## src/rtl/tcu.sv

```systemverilog
// Transmit control unit: sequences SYNC, PID, optional data bytes and EOP for one packet
// on a byte-oriented shift datapath.
module tcu (
  input  logic       clk,
  input  logic       n_rst,
  input  logic       tx_start,
  input  logic [3:0] tx_pid,
  input  logic [6:0] buffer_occupancy,
  input  logic [7:0] tx_packet_data,
  input  logic       byte_done,
  input  logic       shift_enable,
  output logic       load_byte,
  output logic [7:0] tx_byte,
  output logic       tx_data_read,
  output logic       send_eop,
  output logic       tx_busy,
  output logic       tx_done,
  output logic       tx_error
);

  typedef enum logic [3:0] {
    IDLE,
    LOAD_SYNC,
    SEND_SYNC,
    LOAD_PID,
    SEND_PID,
    LOAD_DATA,
    SEND_DATA,
    EOP1,
    EOP2,
    EOP_IDLE,
    DONE
  } state_t;

  state_t     state_reg, state_next;
  logic [3:0] pid_q;
  logic [6:0] len_q;
  logic [6:0] cnt_reg;
  logic [7:0] byte_reg;
  logic       error_reg;

  logic       is_data;
  logic       reject;
  logic       accept;

  assign is_data = (tx_pid == 4'b0011) || (tx_pid == 4'b1011);
  assign reject  = (state_reg == IDLE) && tx_start && is_data && (buffer_occupancy > 7'd64);
  assign accept  = (state_reg == IDLE) && tx_start && !reject;

  always_ff @(posedge clk or negedge n_rst) begin
    if (!n_rst) begin
      state_reg <= IDLE;
      pid_q     <= 4'h0;
      len_q     <= 7'd0;
      cnt_reg   <= 7'd0;
      byte_reg  <= 8'h00;
      error_reg <= 1'b0;
    end else begin
      state_reg <= state_next;
      error_reg <= reject;
      if (load_byte) begin
        byte_reg <= tx_byte;
      end
      if (accept) begin
        pid_q   <= tx_pid;
        len_q   <= is_data ? buffer_occupancy : 7'd0;
        cnt_reg <= is_data ? buffer_occupancy : 7'd0;
      end else if (state_reg == LOAD_DATA) begin
        cnt_reg <= cnt_reg - 7'd1;
      end
    end
  end

  // tx_byte shows the byte being loaded in LOAD_* states and holds the last loaded byte otherwise.
  always_comb begin
    state_next   = state_reg;
    load_byte    = 1'b0;
    tx_byte      = byte_reg;
    tx_data_read = 1'b0;
    send_eop     = 1'b0;
    tx_done      = 1'b0;
    case (state_reg)
      IDLE: begin
        if (accept) state_next = LOAD_SYNC;
      end
      LOAD_SYNC: begin
        load_byte  = 1'b1;
        tx_byte    = 8'b1000_0000;
        state_next = SEND_SYNC;
      end
      SEND_SYNC: begin
        if (byte_done) state_next = LOAD_PID;
      end
      LOAD_PID: begin
        load_byte  = 1'b1;
        tx_byte    = {~pid_q, pid_q};
        state_next = SEND_PID;
      end
      SEND_PID: begin
        if (byte_done) state_next = (len_q != 7'd0) ? LOAD_DATA : EOP1;
      end
      LOAD_DATA: begin
        load_byte    = 1'b1;
        tx_data_read = 1'b1;
        tx_byte      = tx_packet_data;
        state_next   = SEND_DATA;
      end
      SEND_DATA: begin
        if (byte_done) state_next = (cnt_reg != 7'd0) ? LOAD_DATA : EOP1;
      end
      EOP1: begin
        send_eop = 1'b1;
        if (shift_enable) state_next = EOP2;
      end
      EOP2: begin
        send_eop = 1'b1;
        if (shift_enable) state_next = EOP_IDLE;
      end
      EOP_IDLE: begin
        if (shift_enable) state_next = DONE;
      end
      DONE: begin
        tx_done    = 1'b1;
        state_next = IDLE;
      end
      default: state_next = IDLE;
    endcase
  end

  assign tx_busy  = (state_reg != IDLE);
  assign tx_error = error_reg;

endmodule

```

## config.mk

```make
export PLATFORM = asap7
export DESIGN_NAME = tcu
export DESIGN_NICKNAME = d
export VERILOG_FILES = /design/src/rtl/tcu.sv
export SDC_FILE = /design/constraint.sdc
export NUM_CORES = 1
export LEC_CHECK = 0
export ABC_AREA = 1
export BUFFER_PORTS_ARGS = -buffer_cell BUFx2_ASAP7_75t_R
export CAP_MARGIN = 5
export CORE_MARGIN = 1.2
export CORE_UTILIZATION = 62
export CORNER = TC
export CTS_BUF_LIST = BUFx16f_ASAP7_75t_R
export DETAILED_ROUTE_END_ITERATION = 7
export PLACE_DENSITY = 0.95
export SLEW_MARGIN = 20
export SYNTH_ARGS = -nofsm -noshare
export SYNTH_HDL_FRONTEND = slang
export SYNTH_SLANG_ARGS = --single-unit
export TNS_END_PERCENT = 5
```

## constraint.sdc

```tcl
# times in ps, capacitances in fF
create_clock -name clk -period 590 [get_ports clk]
set_input_delay 118 -clock clk [delete_from_list [all_inputs] [get_ports clk]]
set_output_delay 118 -clock clk [all_outputs]
set_load 2 [all_outputs]
```

==> results of run 1 <==
synth_stat cells (4+ instances only):
cell	n
XOR2x2	4
AO21x1	15
NOR2x1	32
INVx1	19
AND2x2	7
OAI21x1	23
OR3x1	10
AND3x1	13
DFFASRHQNx1	31
NAND2x1	21
NAND3x1	6
NAND2x2	4
OA21x2	4
AOI21x1	9
final timing paths:
kind / slack [ps] / endpoint / start / depth (start not counted)
setup reg to reg: 240 / cnt_reg[4]$_DFFE_PN0P_ / state_reg[2]$_DFFE_PN0P_ / 7
min in group asynchronous: 100 / byte_reg[6]$_DFFE_PN0P_ / n_rst / 1
max in group asynchronous: 456 / cnt_reg[6]$_DFFE_PN0P_ / n_rst / 1
setup / recovery: 136 / tx_byte[7] / state_reg[0]$_DFFE_PN0P_ / 7
hold / removal: 57 / len_q[3]$_DFFE_PN0P_ / len_q[3]$_DFFE_PN0P_ / 1
hold reg to reg: 57 / len_q[3]$_DFFE_PN0P_ / len_q[3]$_DFFE_PN0P_ / 1
layout make-up:
| cell class | instances | area share, % |
|---|---|---|
| multi-input combinational | 160 | 45.6 |
| clock inverter | 2 | 0.317 |
| tap | 50 | 3.96 |
| inverter | 21 | 2.57 |
| tie | 31 | 3.68 |
| sequential | 31 | 31.9 |
| timing repair buffer | 38 | 7.56 |
| clock buffer | 5 | 4.36 |
cell families (layout without fill, tap and decap cells):
| group | count (synthesis) | in the layout | synth area share (%) |
|---|---|---|---|
| XOR/XNOR | 5 | 5 | 2.65 |
| AO/OA/AOI/OAI | 54 | 54 | 19.5 |
| flip-flops | 31 | 31 | 38.8 |
| other | 1 | 31 | 0.144 |
| buffers and inverters | 28 | 66 | 5.58 |
| AND/OR/NAND/NOR | 101 | 101 | 33.3 |
per-layer routing:
layer  vias up  routed length (um)
M1         827                   -
M2        1155                 199
M3         133                 295
M4          39                  50
M5           0                  32
M6           0                   0
M7           -                   0
cells in the final DEF, fill, tap and decap left out, types with 6 or more instances in the layout:
cell type / instances
BUFx2: 37
NOR2x1: 32
DFFASRHQNx1: 31
TIEHIx1: 31
OAI21x1: 23
NAND2x1: 21
INVx1: 20
AO21x1: 15
AND3x1: 13
OR3x1: 10
AOI21x1: 9
AND2x2: 7
NAND3x1: 6
where the power goes:
part           switching, mW  internal (mW)  total, mW
registers             0.0289         0.0968      0.126
clock network         0.0269         0.0593     0.0861
logic                  0.145          0.107      0.252
critical path, delay by kind of cell, from the launching register on:
family	cells	cell delay, ps
flip-flops	1	91
AO/OA/AOI/OAI	1	46
AND/OR/NAND/NOR	4	107
buffers and inverters	2	51
per-stage QoR:
| step | cell area (um^2) | instances | setup WS (ps) | utilization, % | hold WS [ps] |
|---|---|---|---|---|---|
| 5_1_grt | 36.8 | 338 | 119 | 78.9 | 59.1 |
| 2_1_floorplan | 31.6 | 250 | 230 | - | 55.8 |
| 6_report | 36.8 | 338 | 136 | 78.9 | 57.3 |
| 3_5_place_dp | 35.1 | 331 | 178 | 75.2 | 57.7 |
| 3_3_place_gp | 35.1 | 331 | 186 | 75.2 | 57.5 |
| 4_1_cts | 36.8 | 338 | 136 | 78.9 | 57.6 |
==> results.txt, run 1 <==
Status: finished, final reports clean
Tmin final: 454 ps
Critical Path End Type: output pin
# hold bufs at CTS: 0
CTS tree: built
Final hold viol count: 0
Starting Density: 64.9%
FF+latch area: 11.8 um^2
Synth cell types: 27
Synth Instances: 220
Clk pin slew, worst setup/hold paths: 9 ps
Max incr delay on CP: 91 ps
DP Wirelength: 453 um
Die Y: 9.39 um
Critical Path AT: 336 ps
CP cell instances: INVx2 -> NAND2x1 -> NOR2x1 -> AO21x1 -> NOR2x1 -> OR3x1 -> BUFx2
Area of the multi-input gates: 16.8 um^2
RSZ-0062 raised after global routing: no
Root Buffer: BUFx16f
Post-DRT Antenna Nets: 0
Relative slew margins: 52.9%
Proportion of layout cells with a drive suffix above 1: 24.0%
Vias per inst: 6.37
Layout area overhead: 21.6%
Cell Pwr Density: 12600 nW/um^2
Port Buffer Count: 37
Period utilization: 77.0%
Post-synthesis sequential area ratio: 38.8%
WL/cell: 1.71 um
DR vias: 2154
Yosys top cell area share: 38.8%
Largest net degree at the start of global routing: 32
Sink Count: 31
CTS-repair resized insts: 0
Gr usage total: 8.69%
Max-cap violations: 0
Slew Limit Fails: 0
Drt total wl: 577 um
Syn avg cell area: 0.138 um^2
DIE AREA: 88.1 um^2
Post-CTS setup buffers: 0
Setup TNS: 0 ps
Layout Skew: 1.84 ps
CP Class: reg -> out
Worst-Margin Slew: 151 ps
Critical path peak fanout: 7
Slowest-stage cell, CP: DFFASRHQNx1
Syn Std Cell Area: 30.3 um^2
First-pass GRT wire length: 978 um
Leak: 25.8 nW
Ys flop type: DFFASRHQNx1
M3 usage: 18.1%
RePlAce Congestion: 0.531
H-tree levels: 2
Filler cell count: 220
Post-synth top area cell: DFFASRHQNx1
DRT Pass-1 Iters: 2
Placement Rows: 25
Core area: 46.7 um^2
Max reg flops: 8
Startpoint types: flop
Fin nets: 312
Power, Total: 0.464 mW
Hold crit path type: reg -> reg
IO Pins: 38
DRT iter0 DRCs: 51
CTS max path bufs: 2
GR Util M2: 17.8%
Crit path top cell by count: NOR2x1
Antenna diodes: 0
Critical path data required time: 472 ps
Layer with the highest usage: M3
Die W: 9.39 um
Fmax: 2.20 GHz
DRC: 0
Worst vdd ir: 2970 uV
M4 GRT Util: 2.69%
Synth Warn #: 1
Worst skew pair latency: 39 ps
Aggregate global routing overflow: 0
Ys async rst share: 100%
Setup violations, final: 0
Total CTS buffers: 5
Synth area leaders: DFFASRHQNx1, NOR2x1, OAI21x1, NAND2x1, AO21x1
Synth Register Bits: 31
Vias in the first global route: 2099
(Power assumes the default switching activity.)
==> run 2, diff against run 1 <==
- ABC_AREA: 1 -> 0
- CORE_UTILIZATION: 62 -> 56
- PLACE_DENSITY: 0.95 -> 0.91
- clock period: 590 -> 460 ps (I/O delays scaled with it)
==> results.txt, run 2 <==
Starting Density: 59.7% (-5.2 points)
Final hold viol count: 0 (unchanged)
Layout area overhead: 24.3%
Aggregate global routing overflow: 0 (unchanged)
Critical path peak fanout: 9 (+2)
DRT Pass-1 Iters: 4 (+2)
Cell Pwr Density: 15100 nW/um^2 (+20%)
Post-synthesis sequential area ratio: 44.6% (+5.8 points)
Clk pin slew, worst setup/hold paths: 9 ps (about the same)
Port Buffer Count: 37 (unchanged)
Worst r2r dst: cnt_reg[3]$_DFFE_PN0P_
Relative slew margins: 59.4% (+6.5 points)
Worst skew pair latency: 40 ps (about the same)
Tmin final: 420 ps
Status: finished, final reports clean
CP Class: reg -> out
Setup violations, final: 0 (unchanged)
RePlAce Congestion: 0.517 (-2.7%)
Synth Warn #: 1 (unchanged)
WL M4: 58 um (+16%)
Leak: 21.8 nW (-15%)
IO Pins: 38 (unchanged)
Synth cell types: 31 (+15%)
Critical Path AT: 328 ps (-8 ps)
Synth Instances: 176 (-20%)
Area after DPL: 31.0 um^2 (-12%)
CP startpoint: state_reg[0]$_DFFE_PN0P_
FF+latch area: 11.8 um^2 (unchanged)
Core area: 44.1 um^2 (-5.5%)
Filler cell count: 226 (+2.7%)
Placement Rows: 24 (-4.0%)
Synth area leaders: DFFASRHQNx1, AO221x1, AO22x2, INVx1, AND3x1
Drt total wl: 515 um (-11%)
WHS Endpoint: len_q[6]$_DFFE_PN0P_
Antenna diodes: 0 (unchanged)
CTS tree: built
CTS max path bufs: 2 (unchanged)
DRT iter0 DRCs: 28 (-45%)
Max-cap violations: 0 (unchanged)
Area of the multi-input gates: 12.5 um^2 (-26%)
Die W: 9.26 um (-1.4%)
Worst r2r src: state_reg[2]$_DFFE_PN0P_
Gr usage total: 7.60% (-1.1 points)
H-tree levels: 2 (unchanged)
Period utilization: 91.4%
Fin nets: 266 (-15%)
Wire length on M2: 175 um (-12%)
Synth Register Bits: 31 (unchanged)
Sink Count: 31 (unchanged)
Root Buffer: BUFx16f
Layout Skew: 2.39 ps (+0.549 ps)
DR vias: 1983 (-7.9%)
Fmax: 2.38 GHz
RSZ-0062 raised after global routing: no
DIE AREA: 85.7 um^2 (-2.8%)
Most common cell after layout, fill and taps aside: BUFx2
# hold bufs at CTS: 0 (unchanged)
Slew Limit Fails: 0 (unchanged)
Largest net degree at the start of global routing: 32 (unchanged)
Max reg flops: 8 (unchanged)
Startpoint types: flop
Post-synth top cells: DFFASRHQNx1, INVx1, AO221x1, AND3x1, NOR2x1
Vias per inst: 6.84 (+7.3%)
Ys async rst share: 100% (unchanged)
Hold crit path type: reg -> reg
Die Y: 9.26 um (-1.4%)
Hold depth: 1 (unchanged)
Worst vdd ir: 4040 uV (+36%)
Yosys top cell area share: 44.6% (+5.8 points)
First-pass GRT wire length: 847 um (-13%)
Proportion of layout cells with a drive suffix above 1: 31.4% (+7.4 points)
Worst hold start: len_q[6]$_DFFE_PN0P_
WL/cell: 1.78 um (+4.0%)
DRC: 0 (unchanged)
Syn Std Cell Area: 26.3 um^2 (-13%)
Worst-Margin Slew: 130 ps (-20.7 ps)
DP Wirelength: 387 um (-15%)
Worst reg-to-reg path cell count: 6 (-1)
CTS-repair resized insts: 0 (unchanged)
Vias in the first global route: 1797 (-14%)
Commonest non-fill, non-tap cells in the layout: BUFx2, DFFASRHQNx1, TIEHIx1
Setup TNS: 0 ps (unchanged)
Ys flop type: DFFASRHQNx1
R2R setup slack: 112 ps (-128 ps)
Count leader, synth: DFFASRHQNx1
Syn avg cell area: 0.150 um^2 (+8.7%)
Critical path data required time: 368 ps (-104 ps)
Final Cell Area: 32.7 um^2 (-11%)
Post-CTS setup buffers: 0 (unchanged)
Critical Path End Type: output pin
WL M3: 256 um (-13%)
Total CTS buffers: 5 (unchanged)
Post-DRT Antenna Nets: 0 (unchanged)
Post-synth top area cell: DFFASRHQNx1
==> run 2: stage by stage <==
step | total power, mW | util (%) | setup WS [ps] | hold slack, ps | cells
2_1_floorplan | 0.344 | - | 117 | 54.0 | 206
3_3_place_gp | 0.379 | 70.3 | 94.0 | 56.8 | 283
3_5_place_dp | 0.384 | 70.3 | 82.3 | 57.1 | 283
4_1_cts | 0.495 | 74.2 | 41.3 | 57.3 | 290
5_1_grt | 0.513 | 74.2 | 28.2 | 58.3 | 290
6_report | 0.495 | 74.2 | 39.7 | 56.9 | 290
==> run 2: worst max path at each step <==
stage / end / slack (ps)
after floorplan: tx_byte[0] / 117
after global placement: tx_byte[3] / 94
after detailed placement: tx_byte[2] / 82
after CTS: tx_byte[2] / 41
after global routing: tx_byte[2] / 28
final: tx_byte[2] / 40
==> run 2: area by class of cell <==
cell class,count,share of cell area [%]
inverters,26,3.48
multi-input cells,108,38.1
clock buffers,5,4.90
clock inverters,2,0.357
well taps,48,4.28
repair buffers,39,8.78
flip-flops and latches,31,35.9
tie cells,31,4.14
==> run 2: routing by layer <==
| layer | GRT usage [%] | vias up | part of all wire [%] |
|---|---|---|---|
| M1 | - | 745 | - |
| M4 | 2.77 | 23 | 11 |
| M2 | 16.3 | 1063 | 34 |
| M6 | 0 | 0 | 0 |
| M3 | 15.1 | 152 | 50 |
| M5 | 2.92 | 0 | 4.7 |
| M7 | 0 | - | 0 |
==> run 2: cell families after synthesis <==
group	Yosys count	share of synthesized area [%]
AOI/OAI and AO/OA	50	24.8
xor gates and xnor gates	5	3.05
buffers and inverters	36	7.81
DFF	31	44.6
other	1	0.166
and+or+nand+nor	53	19.6
==> run 2: critical path, stage by stage (launching register included) <==
cell and delay (ps):
DFFASRHQNx1 83, INVx1 37, AND3x1 43, OR2x2 45
NOR2x1 21, AO221x1 35, BUFx2 23
==> run 2: power breakdown <==
group          switching (mW)  leakage (nW)  total, mW  internal [mW]
clock network          0.0336          2.66      0.109         0.0759
logic                   0.119          14.2      0.239          0.120
registers              0.0320          4.91      0.147          0.115
total                   0.184          21.8      0.495          0.310
==> run 3, diff against run 2 <==
- CORE_MARGIN: 1.2 -> 1.5
==> results.txt, run 3 (synthesis results as in run 2) <==
Critical path peak fanout: 9 (unchanged)
Worst vdd ir: 3640 uV (-9.9%)
Gr usage total: 6.64% (-0.96 points)
Hold crit path type: reg -> reg
Setup violations, final: 0 (unchanged)
H-tree levels: 2 (unchanged)
Worst reg-to-reg path cell count: 6 (unchanged)
Proportion of layout cells with a drive suffix above 1: 31.7% (+0.28 points)
DRC: 0 (unchanged)
Post-DRT Antenna Nets: 0 (unchanged)
CTS-repair resized insts: 0 (unchanged)
RSZ-0062 raised after global routing: no
Worst skew pair latency: 39 ps (about the same)
Pre-CTS WS: 87.1 ps (+4.88 ps)
WL M3: 254 um (-0.78%)
Max reg flops: 8 (unchanged)
Slew Limit Fails: 0 (unchanged)
First-pass GRT wire length: 853 um (+0.71%)
Sink Count: 31 (unchanged)
Max-cap violations: 0 (unchanged)
Setup TNS: 0 ps (unchanged)
Wire length on M2: 164 um (-6.3%)
# hold bufs at CTS: 0 (unchanged)
Antenna diodes: 0 (unchanged)
Worst-Margin Slew: 134 ps (+3.54 ps)
Startpoint types: flop
WL/cell: 1.78 um (about the same)
DRT iter0 DRCs: 89 (+220%)
DR vias: 2020 (+1.9%)
Setup ws final: 40.5 ps (+0.817 ps)
CP startpoint: state_reg[0]$_DFFE_PN0P_
Layout Skew: 1.95 ps (-0.444 ps)
Critical path data required time: 368 ps (about the same)
Cell Pwr Density: 15100 nW/um^2 (about the same)
Final hold viol count: 0 (unchanged)
Core area: 44.1 um^2 (unchanged)
DIE AREA: 97.2 um^2 (+13%)
Placement Rows: 24 (unchanged)
Vias per inst: 6.94 (+1.5%)
Clk pin slew, worst setup/hold paths: 9 ps (about the same)
Root Buffer: BUFx16f
Largest net degree at the start of global routing: 32 (unchanged)
Leak: 21.8 nW (+0.23%)
Die W: 9.86 um (+6.5%)
Starting Density: 59.7% (unchanged)
WL M4: 64 um (+10%)
Period utilization: 91.2% (-0.18 points)
Port Buffer Count: 37 (unchanged)
Total CTS buffers: 5 (unchanged)
Relative slew margins: 58.3% (-1.1 points)
Commonest non-fill, non-tap cells in the layout: BUFx2, DFFASRHQNx1, TIEHIx1
R2R setup slack: 112 ps (about the same)
Crit path to: tx_byte[5]
Fmax: 2.38 GHz (+0.20%)
Aggregate global routing overflow: 0 (unchanged)
Most common cell after layout, fill and taps aside: BUFx2
Vias in the first global route: 1919 (+6.8%)
Drt total wl: 517 um (+0.39%)
IO Pins: 38 (unchanged)
Worst r2r src: state_reg[2]$_DFFE_PN0P_
DRT Pass-1 Iters: 4 (unchanged)
Post-CTS setup buffers: 0 (unchanged)
Critical Path End Type: output pin
Layout area overhead: 24.5%
Fin nets: 266 (unchanged)
Tmin final: 420 ps (-0.817 ps)
Critical Path AT: 328 ps (about the same)
Final design utilization: 74.3% (+0.13 points)
Hold depth: 1 (unchanged)
Worst r2r dst: cnt_reg[3]$_DFFE_PN0P_
DP Wirelength: 401 um (+3.6%)
Status: finished, final reports clean
CTS tree: built
CP Class: reg -> out
Die Y: 9.86 um (+6.5%)
RePlAce Congestion: 0.535 (+3.4%)
CTS max path bufs: 2 (unchanged)
[run 3: per-layer routing]
layer  global-route usage [%]  vias to the layer above  share of wire [%]
M7                          0                        -                  0
M6                          0                        0                  0
M5                       3.34                        2                6.4
M4                       2.36                       32                 12
M3                       13.4                      170                 49
M2                       13.3                     1070                 32
M1                          -                      746                  -
[run 3: area by class of cell]
type                            count  area, um^2
Clock buffer                        5        1.60
Clock inverter                      3       0.175
Fill cell                         224        11.3
Inverter                           26        1.14
Multi-Input combinational cell    108        12.5
Sequential cell                    31        11.8
Tap cell                           48        1.40
Tie cell                           31        1.36
Timing Repair Buffer               39        2.87
[run 3: critical path: stages (launching register included)]
cell and delay [ps]:
DFFASRHQNx1 84, INVx1 39, AND3x1 43, OR2x2 44, NOR2x1 20, AO221x1 32
BUFx2 22
[run 3: worst min-delay path by stage]
stage                    startpoint  slack [ps]              endpoint
6_report       len_q[6]$_DFFE_PN0P_          56  len_q[6]$_DFFE_PN0P_
3_3_place_gp   len_q[6]$_DFFE_PN0P_          57  len_q[6]$_DFFE_PN0P_
5_1_grt        len_q[6]$_DFFE_PN0P_          59  len_q[6]$_DFFE_PN0P_
2_1_floorplan  len_q[6]$_DFFE_PN0P_          54  len_q[6]$_DFFE_PN0P_
3_5_place_dp   len_q[6]$_DFFE_PN0P_          57  len_q[6]$_DFFE_PN0P_
4_1_cts        len_q[6]$_DFFE_PN0P_          57  len_q[6]$_DFFE_PN0P_
[run 3: per-stage QoR]
step / power, mW / area (um^2) / hold slack, ps / std cells
floorplan: 0.344 / 27.6 / 54.0 / 206
global placement: 0.380 / 31.0 / 56.7 / 283
detailed placement: 0.384 / 31.0 / 57.1 / 283
CTS: 0.496 / 32.8 / 56.8 / 291
global route: 0.512 / 32.8 / 58.9 / 291
finish: 0.495 / 32.8 / 56.4 / 291
[run 3: power breakdown]
| group | total [mW] | internal, mW | leakage [nW] | switching [mW] |
|---|---|---|---|---|
| Clock | 0.111 | 0.0764 | 2.71 | 0.0341 |
| Sequential | 0.147 | 0.115 | 4.91 | 0.0325 |
| Combinational | 0.238 | 0.120 | 14.2 | 0.118 |
